File: src/rtl/cajero_controlador_pkg.sv
// Shared definitions for the cashier transaction sequencer: state encodings,
// PIN length and transaction-type encodings.
package cajero_controlador_pkg;

    // Number of keypad digits that make up a PIN.
    localparam int PIN_DIGITOS = 4;

    // tipo_trans encodings.
    localparam logic DEPOSITO = 1'b0;
    localparam logic RETIRO   = 1'b1;

    // Sequencer states; plain constants so older tools and dumps read them as-is.
    localparam logic [2:0] ESPERA_TARJETA = 3'd0;
    localparam logic [2:0] PIN            = 3'd1;
    localparam logic [2:0] VERIFICAR      = 3'd2;
    localparam logic [2:0] ESPERA_MONTO   = 3'd3;
    localparam logic [2:0] EJECUTAR       = 3'd4;
    localparam logic [2:0] FIN            = 3'd5;
    localparam logic [2:0] BLOQUEADO      = 3'd6;

endpackage

File: src/rtl/cajero_captura_pin.sv
// PIN capture: shifts keypad digits into a 16-bit buffer (first digit ends up
// in the MS nibble) and flags the strobe that delivers the last digit.
module cajero_captura_pin
    import cajero_controlador_pkg::*;
(
    input  logic        clk,
    input  logic        reset,
    input  logic        clear_i,
    input  logic        strobe_i,
    input  logic [3:0]  digito_i,
    output logic        completo_o,
    output logic [15:0] valor_o
);

    localparam logic [1:0] ULTIMO = 2'(PIN_DIGITOS - 1);

    logic [15:0] buf_q, buf_d;
    logic [1:0]  cnt_q, cnt_d;

    // Next buffer/counter: clear beats a strobe arriving in the same cycle.
    always_comb begin
        // NOTE: every combinational output gets a default first so no path leaves it unassigned (no latch).
        buf_d = buf_q;
        cnt_d = cnt_q;
        if (clear_i) begin
            buf_d = '0;
            cnt_d = '0;
        end else if (strobe_i) begin
            buf_d = {buf_q[11:0], digito_i};
            cnt_d = cnt_q + 2'd1;
        end
    end

    // Buffer and digit counter registers with synchronous reset.
    always_ff @(posedge clk) begin
        // NOTE: state registers use non-blocking assignments so every flop samples pre-edge values.
        if (reset) begin
            buf_q <= '0;
            cnt_q <= '0;
        end else begin
            buf_q <= buf_d;
            cnt_q <= cnt_d;
        end
    end

    assign completo_o = strobe_i && !clear_i && (cnt_q == ULTIMO);
    assign valor_o    = buf_q;

endmodule

File: src/rtl/cajero_controlador.sv
// Cashier transaction sequencer: card session, PIN verification with attempt
// counting and lockout, amount capture, funds check and the balance update strobe.
module cajero_controlador
    import cajero_controlador_pkg::*;
#(
    parameter int ANCHO_MONTO  = 32,
    parameter int MAX_INTENTOS = 3
) (
    input  logic                   clk,
    input  logic                   reset,
    input  logic                   tarjeta_recibida,
    input  logic                   tipo_trans,
    input  logic                   digito_stb,
    input  logic [3:0]             digito,
    input  logic [15:0]            pin,
    input  logic                   monto_stb,
    input  logic [ANCHO_MONTO-1:0] monto,
    input  logic [ANCHO_MONTO-1:0] balance,
    output logic                   actualizar,
    output logic                   resta,
    output logic [ANCHO_MONTO-1:0] monto_out,
    output logic                   entregar_dinero,
    output logic                   pin_incorrecto,
    output logic                   advertencia,
    output logic                   bloqueo,
    output logic                   fondos_insuficientes
);

    localparam int                   ANCHO_INT = $clog2(MAX_INTENTOS + 1);
    localparam logic [ANCHO_INT-1:0] LIMITE    = ANCHO_INT'(MAX_INTENTOS);
    localparam logic [ANCHO_INT-1:0] AVISO     = ANCHO_INT'(MAX_INTENTOS - 1);

    logic [2:0]             state_q, state_d;
    logic [ANCHO_INT-1:0]   intentos_q, intentos_d;
    logic                   tipo_q, tipo_d;
    logic [ANCHO_MONTO-1:0] monto_q, monto_d;
    logic                   actualizar_q, actualizar_d;
    logic                   resta_q, resta_d;
    logic                   entregar_q, entregar_d;
    logic                   pin_inc_q, pin_inc_d;
    logic                   adv_q, adv_d;
    logic                   bloqueo_q, bloqueo_d;
    logic                   fondos_q, fondos_d;

    logic                   pin_completo;
    logic [15:0]            pin_valor;

    // The digit buffer only lives while a card sits in the PIN state; leaving
    // PIN or pulling the card wipes it, which also drops a coincident digit.
    cajero_captura_pin u_captura (
        .clk        (clk),
        .reset      (reset),
        .clear_i    (!tarjeta_recibida || (state_q != PIN)),
        .strobe_i   (digito_stb && (state_q == PIN)),
        .digito_i   (digito),
        .completo_o (pin_completo),
        .valor_o    (pin_valor)
    );

    // Next-state and output decode; pulses default low, levels hold.
    always_comb begin
        state_d      = state_q;
        intentos_d   = intentos_q;
        tipo_d       = tipo_q;
        monto_d      = monto_q;
        resta_d      = resta_q;
        adv_d        = adv_q;
        bloqueo_d    = bloqueo_q;
        actualizar_d = 1'b0;
        entregar_d   = 1'b0;
        pin_inc_d    = 1'b0;
        fondos_d     = 1'b0;

        case (state_q)
            ESPERA_TARJETA: begin
                if (tarjeta_recibida) state_d = PIN;
            end
            PIN: begin
                if (!tarjeta_recibida)  state_d = ESPERA_TARJETA;
                else if (pin_completo)  state_d = VERIFICAR;
            end
            VERIFICAR: begin
                if (pin_valor == pin) begin
                    intentos_d = '0;
                    adv_d      = 1'b0;
                    state_d    = ESPERA_MONTO;
                end else begin
                    intentos_d = intentos_q + 1'b1;
                    pin_inc_d  = 1'b1;
                    if (intentos_d == LIMITE) begin
                        bloqueo_d = 1'b1;
                        adv_d     = 1'b0;
                        state_d   = BLOQUEADO;
                    end else begin
                        if (intentos_d == AVISO) adv_d = 1'b1;
                        state_d = PIN;
                    end
                end
            end
            ESPERA_MONTO: begin
                if (!tarjeta_recibida) begin
                    state_d = ESPERA_TARJETA;
                end else if (monto_stb) begin
                    monto_d = monto;
                    tipo_d  = tipo_trans;
                    state_d = EJECUTAR;
                end
            end
            EJECUTAR: begin
                if (tipo_q == DEPOSITO) begin
                    actualizar_d = 1'b1;
                    resta_d      = 1'b0;
                end else if (monto_q <= balance) begin
                    actualizar_d = 1'b1;
                    resta_d      = 1'b1;
                    entregar_d   = 1'b1;
                end else begin
                    fondos_d = 1'b1;
                end
                state_d = FIN;
            end
            FIN: begin
                if (!tarjeta_recibida) state_d = ESPERA_TARJETA;
            end
            BLOQUEADO: begin
                bloqueo_d = 1'b1;
                adv_d     = 1'b0;
            end
            default: state_d = ESPERA_TARJETA;
        endcase
    end

    // State and registered outputs; reset clears everything including the lockout.
    always_ff @(posedge clk) begin
        if (reset) begin
            state_q      <= ESPERA_TARJETA;
            intentos_q   <= '0;
            tipo_q       <= DEPOSITO;
            monto_q      <= '0;
            actualizar_q <= 1'b0;
            resta_q      <= 1'b0;
            entregar_q   <= 1'b0;
            pin_inc_q    <= 1'b0;
            adv_q        <= 1'b0;
            bloqueo_q    <= 1'b0;
            fondos_q     <= 1'b0;
        end else begin
            state_q      <= state_d;
            intentos_q   <= intentos_d;
            tipo_q       <= tipo_d;
            monto_q      <= monto_d;
            actualizar_q <= actualizar_d;
            resta_q      <= resta_d;
            entregar_q   <= entregar_d;
            pin_inc_q    <= pin_inc_d;
            adv_q        <= adv_d;
            bloqueo_q    <= bloqueo_d;
            fondos_q     <= fondos_d;
        end
    end

    assign actualizar           = actualizar_q;
    assign resta                = resta_q;
    assign monto_out            = monto_q;
    assign entregar_dinero      = entregar_q;
    assign pin_incorrecto       = pin_inc_q;
    assign advertencia          = adv_q;
    assign bloqueo              = bloqueo_q;
    assign fondos_insuficientes = fondos_q;

endmodule

File: config.mk
export PLATFORM = ihp-sg13g2
export DESIGN_NAME = cajero_controlador
export DESIGN_NICKNAME = d
export VERILOG_FILES = /design/src/rtl/cajero_controlador_pkg.sv /design/src/rtl/cajero_captura_pin.sv /design/src/rtl/cajero_controlador.sv
export SDC_FILE = /design/constraint.sdc
export NUM_CORES = 1
export LEC_CHECK = 0
export BUFFER_PORTS_ARGS = -buffer_cell sg13g2_buf_2
export CAP_MARGIN = 20
export CORE_ASPECT_RATIO = 0.75
export CORE_MARGIN = 35
export CORE_UTILIZATION = 41
export CTS_BUF_LIST = sg13g2_buf_8 sg13g2_buf_16
export DETAILED_ROUTE_END_ITERATION = 7
export PLACE_DENSITY = 0.72
export SLEW_MARGIN = 20
export SYNTH_ARGS = -nofsm -noshare
export SYNTH_HDL_FRONTEND = slang
export SYNTH_HIERARCHICAL = 1
export SYNTH_SLANG_ARGS = --single-unit
File: constraint.sdc
create_clock -name clk -period 1.7 [get_ports clk]
set_clock_uncertainty 0.2 [all_clocks]
set_input_delay 0.17 -clock clk [delete_from_list [all_inputs] [get_ports clk]]
set_output_delay 0.17 -clock clk [all_outputs]
set_load 0.05 [all_outputs]
== Word level (Yosys, flattened, before mapping) ==
Index checks and enable logic that the tools add are counted.
W data, S select, Z words.
Storage, ports and cells
  input port bits: 90
  output and inout port bits: 39
  word-level logic and storage cells: 79
  bits in registers: 63
Operators by class
  $add $sub $neg: 2
  muxes and demuxes: 23
  equality and inequality tests: 19
  reduce and logical (&&, ||, !) cells: 17
  $lt $le $gt $ge: 1
  bitwise operators: 4
Operator list (count)
  $le A32 B32 Y1: 1
  $mux W3: 8
  $pmux W3 S7: 1
  $eq A16 B16 Y1: 1
  $mux W1: 11
  $eq A3 B3 Y1 const B: 3
  $ne A2 B2 Y1 const B: 4
  $eq A2 B2 Y1 const B: 3
  $eq A3 B2 Y1 const B: 2
  $ne A3 B3 Y1 const B: 2
  $reduce_and A3 Y1: 2
  $reduce_or A2 Y1: 3
  $reduce_and A5 Y1: 1
  $add A2 B1 Y2 const B: 2
  $ne A4 B4 Y1 const B: 1
  $not A1 Y1: 4
  $pmux W1 S2: 2
  $reduce_and A2 Y1: 2
  $eq A3 B1 Y1 const B: 1
  $logic_and A1 B1 Y1: 3
  $logic_not A3 Y1: 1
  $ne A3 B1 Y1 const B: 1
  $reduce_or A3 Y1: 1
  $logic_not A1 Y1: 2
  other kinds (4): 4

== Longest topological paths before layout ==
  word-level depth: 8
  gate-level depth with buffers: 10
  gate-level depth less buffers: 9

== Hierarchy ==
The synthesis kept the hierarchy.
Modules (own cells, without submodules)
  cajero_controlador: times used 1, area an instance 5303.3 µm², cells each 381, seq. area each 2204.5 µm²
  cajero_captura_pin: times used 1, area an instance 1560.4 µm², cells each 81, seq. area each 881.8 µm²

== Least setup slack after synthesis ==
OpenSTA, ideal clock, no wires.
  path type: register -> register
  start point: register state_q[2]
  end point: register state_q[0]
  arrival: 1.407 ns
  cell stages (with the launch flop): 11
  setup time: 0.120 ns
  path buffers: 2
  slack: -0.026 ns
  required time: 1.380 ns
  period minus slack after synthesis: 1.726 ns
  cell sequence: dfrbpq_1 buf_1 nor4_1 buf_8 nand2_1 nor3_1 nor2_1 a221oi_1 nor2b_1 o21ai_1 nor2b_1
Between the ends
  cells in the longest elaborated chain, start to end: 7
  elaborated cells between the ends (all ways): 20
  classes of those cells: 11 x eq/ne; 1 x mux; 1 x bitwise; 7 x reduce/logical
Ends and longest elaborated chain
  from (decl): RTL line cajero_controlador.sv:33  | logic [2:0] state_q, state_d;
  from (signal assigned): RTL line cajero_controlador.sv:148  | state_q <= state_d;
  $ne A3 B1 Y1: RTL line cajero_controlador.sv:53  | .clear_i (!tarjeta_recibida || (state_q != PIN)),
  $logic_or A1 B1 Y1: RTL line cajero_controlador.sv:53
  $logic_not A1 Y1: RTL line cajero_captura_pin.sv:46  | assign completo_o = strobe_i && !clear_i && (cnt_q == ULTIMO);
  $logic_and A1 B1 Y1 * (2 in a row): RTL line cajero_captura_pin.sv:46
  via pin_completo: RTL line cajero_controlador.sv:45  | logic pin_completo;
  $ne A3 B3 Y1 (no line) *
  $reduce_and A5 Y1 (no line) *
The timed path passes the listed nets; every way through them passes the cells marked *.
A chain may end at the register's enable or synchronous reset.

== Worst setup path after layout ==
  start point: register state_q[0]
  end point: register state_q[1]
The elaborated chain is that of the path after synthesis.

==> qor_table.md <==
| Quantity | This run |
|:---|:---|
| Post-route setup TNS | 0 ns |
| Length of the first detailed-routing pass in iterations | 4 |
| Cell area after synthesis | 6864 um2 |
| Wire length of the first global-routing pass | 27280 um |
| Wirelength per Cell | 25.82 um |
| Worst slew margin relative to its limit | 87.29% |
| Worst Setup End Kind | flop |
| Clock sink count | 63 |
| Tapcell Cnt | 0 |
| Inserted Clock Buffers | 17 |
| Int Pwr | 3.875 mW |
| Overall power after layout | 4.869 mW |
| Maximum number of pins on one net before global-route repair | 17 |
| Worst min path class | primary input to flop |
| Area inside the core boundary | 15800 um2 |
| Post-synthesis sequential element count | 63 |
| Pins Over Slew Limit | 0 |
| Post-layout minimum cycle time | 1.588 ns |
| Mean number of vias per cell | 5.266 |
| Setup violations, final | 0 |
| Hold-critical path depth | 5 |
| # H-tree levels | 4 |
| Synth top area cells | dfrbpq_1 (45%), nand2_1 (10%), a21oi_1 (6.9%), nand2b_1 (6.9%), xnor2_1 (4.7%) |
| Cell type contributing the most total cell area after synthesis | dfrbpq_1 |
| Fraction of power consumed by combinational cells | 15.2% |
| Setup Buffers After CTS | 0 |
| Final nets | 810 |
| Portion of synthesized cell area occupied by the leading cell type | 44.97% |
| Clock transition at path regs | 0.03 ns |
| DIE AREA | 39940 um2 |
| Transition time of the tightest slew-check pin | 0.3188 ns |
| Outcome | finished, violations left |
| Critical path start-end classification | flop to flop |
| Maximum capacitance violations | 0 |
| # rows | 28 |
| Mean post-synth cell area | 14.86 um2 |
| Share of cells above drive strength 1 | 22.53% |
| Highest clock rate | 0.6299 GHz |
| Total track usage | 6.126% |
| Maximum number of buffers from clock root to sink | 2 |
| Clock tree from TritonCTS | built |
| Switching part of the total power | 20.42% |
| Violations in the final reports | fanout limit |
| Chip Width | 219.4 um |
| Required time of the critical path | 1.66 ns |
| Pins over their fanout limit | 1 |
| Number of antenna-violating nets in the routed design | 0 |
| Critical path peak fanout | 4 |
| Pwr Density | 493.6 nW/um2 |
| Area of placed instances | 8466 um2 |
| Cell leakage power | 434.5 nW |
| Number of instances in the synthesized netlist | 462 |
| Sequential area share after synthesis | 44.97% |
| Top-level port count | 129 |
| Worst vdd ir | 10.85 mV |
| Port-buffer cells | 128 |
| Post-route DRC violation count | 0 |
| Initial core utilization | 43.44% |
| Total wire length after detailed routing | 18570 um |
| Period utilisation layout | 93.38% |
| Die Height | 182.1 um |
| Clock insertion delay at the later pin of the skew report | 0.29 ns |
| Clock Power Share | 39.9% |
| Count of cell types in the netlist | 32 |
| Switching power summed over all nets | 0.9941 mW |
| Global placement routability congestion | 0.5671 |
| YS warnings | 4 |
| CP Data Arrival Time | 1.55 ns |
| Core Util, Final | 62.44% |
| Final HPWL from detailed placement | 15500 um |
| Kind of start point of the critical path | flop |
| Number of antenna violations at the first check in global routing | 0 |
| R2R cell count | 9 |
| Top cells by count, synth | nand2_1 (95), dfrbpq_1 (63), a21oi_1 (52), nand2b_1 (52), nor2b_1 (26) |
| Via total after detailed routing | 3786 |
| Final hold vios | 0 |
| Post-route cell area | 9865 um2 |
| Area growth from synthesis to final layout | 43.72% |
| Unrepaired setup endpoints after global routing | false |
| Clock tree root driver cell | buf_8 |
| # diodes | 0 |
| Post-synth top flop | dfrbpq_1 |
| Number of global-route vias before repair | 3919 |
| Initial detailed-routing violation count | 167 |
| Global route overflow | 0 |
| Sequential group share of total power | 44.9% |
| Most used standard cell by instance count after synthesis | nand2_1 |
==> layout by cell type, fill, tap and decap left out, types with 3 or more instances in the layout <==
cell type / n
a21oi_1: 52
dfrbpq_1: 63
inv_1: 18
nor4_2: 3
o21ai_1: 20
nor2b_1: 26
or2_1: 4
nand2_1: 95
a22oi_1: 5
nor2_1: 15
xor2_1: 6
and3_1: 4
buf_1: 31
a221oi_1: 5
dlygate4sd3_1: 39
nor3_1: 11
tiehi: 63
and4_1: 7
nor4_1: 5
buf_2: 128
xnor2_1: 22
nand2b_1: 52
nand4_1: 6
buf_16: 16
nand3_1: 3
a21oi_2: 8
==> critical path, cell delays in order, from the launching register on <==
cell,delay (ns)
dfrbpq_1,0.20
nand2_1,0.10
nor2_1,0.13
nand2b_1,0.15
nor3_2,0.13
nor2_1,0.06
a221oi_1,0.22
buf_1,0.15
o21ai_1,0.07
nor2b_1,0.06
==> stage by stage <==
stage          worst slack, ns  hold WS, ns  std cells
6_report                0.1125      0.04988        719
5_1_grt                0.01801      0.07917        719
4_1_cts                 0.1035      0.03402        719
3_5_place_dp           0.06644      0.08732        662
3_3_place_gp            0.1579      0.08433        662
2_1_floorplan          0.04787      0.07137        523
==> flip-flops by register name, indices dropped and copies added, names as in the netlist <==
register,count
actualizar,1
advertencia,1
bloqueo,1
entregar_dinero,1
fondos_insuficientes,1
intentos_q,2
monto_out,32
pin_incorrecto,1
resta,1
state_q,3
tipo_q,1
u_captura/cnt_q,2
u_captura/valor_o,16
==> worst paths after layout <==
kind                         start  slack [ns]    endpoint
setup / recovery        state_q[0]        0.11  state_q[1]
hold / removal    tarjeta_recibida        0.05  state_q[2]
setup reg to reg        state_q[0]        0.11  state_q[1]
hold reg to reg            bloqueo        0.09     bloqueo
==> kinds of logic after synthesis <==
family | share of synthesized area (%)
AO/OA/AOI/OAI | 13.24
XOR/XNOR | 5.921
buffers and inverters | 5.023
flip-flops | 44.97
other | 0.2115
AND/OR/NAND/NOR | 30.64
==> routing by layer <==
layer	vias up	global-route usage, %	wire [um]
Metal2	1656	15.04	10000
Metal4	2	0.04274	351
Metal3	84	9.917	8198
Metal5	-	0	15
Metal1	2044	-	-
==> power groups by stage <==
stage	sequential [mW]	clock, mW	combinational, mW
6_report	2.19	1.94	0.740
5_1_grt	2.19	2.04	0.809
4_1_cts	2.18	1.98	0.736
3_5_place_dp	2.20	0	0.677
3_3_place_gp	2.20	0	0.660
2_1_floorplan	2.24	0	0.456
==> cell type report <==
cell class | count | area, um2
clock buffers | 17 | 749.3
clock inverters | 1 | 5.443
fillers | 845 | 5935
inverters | 17 | 92.53
multi-input cells | 359 | 3436
flip-flops and latches | 63 | 3086
tie cells | 63 | 457.2
repair buffers | 199 | 2038
==> timing repair <==
action | CTS | global route
hold endpoints to repair | 41 | 0
resized for setup | 0 | 1
endpoints found under the setup margin | 0 | 2
hold buffers | 39 | 0
Note: power is estimated with default switching activity, not from simulation.
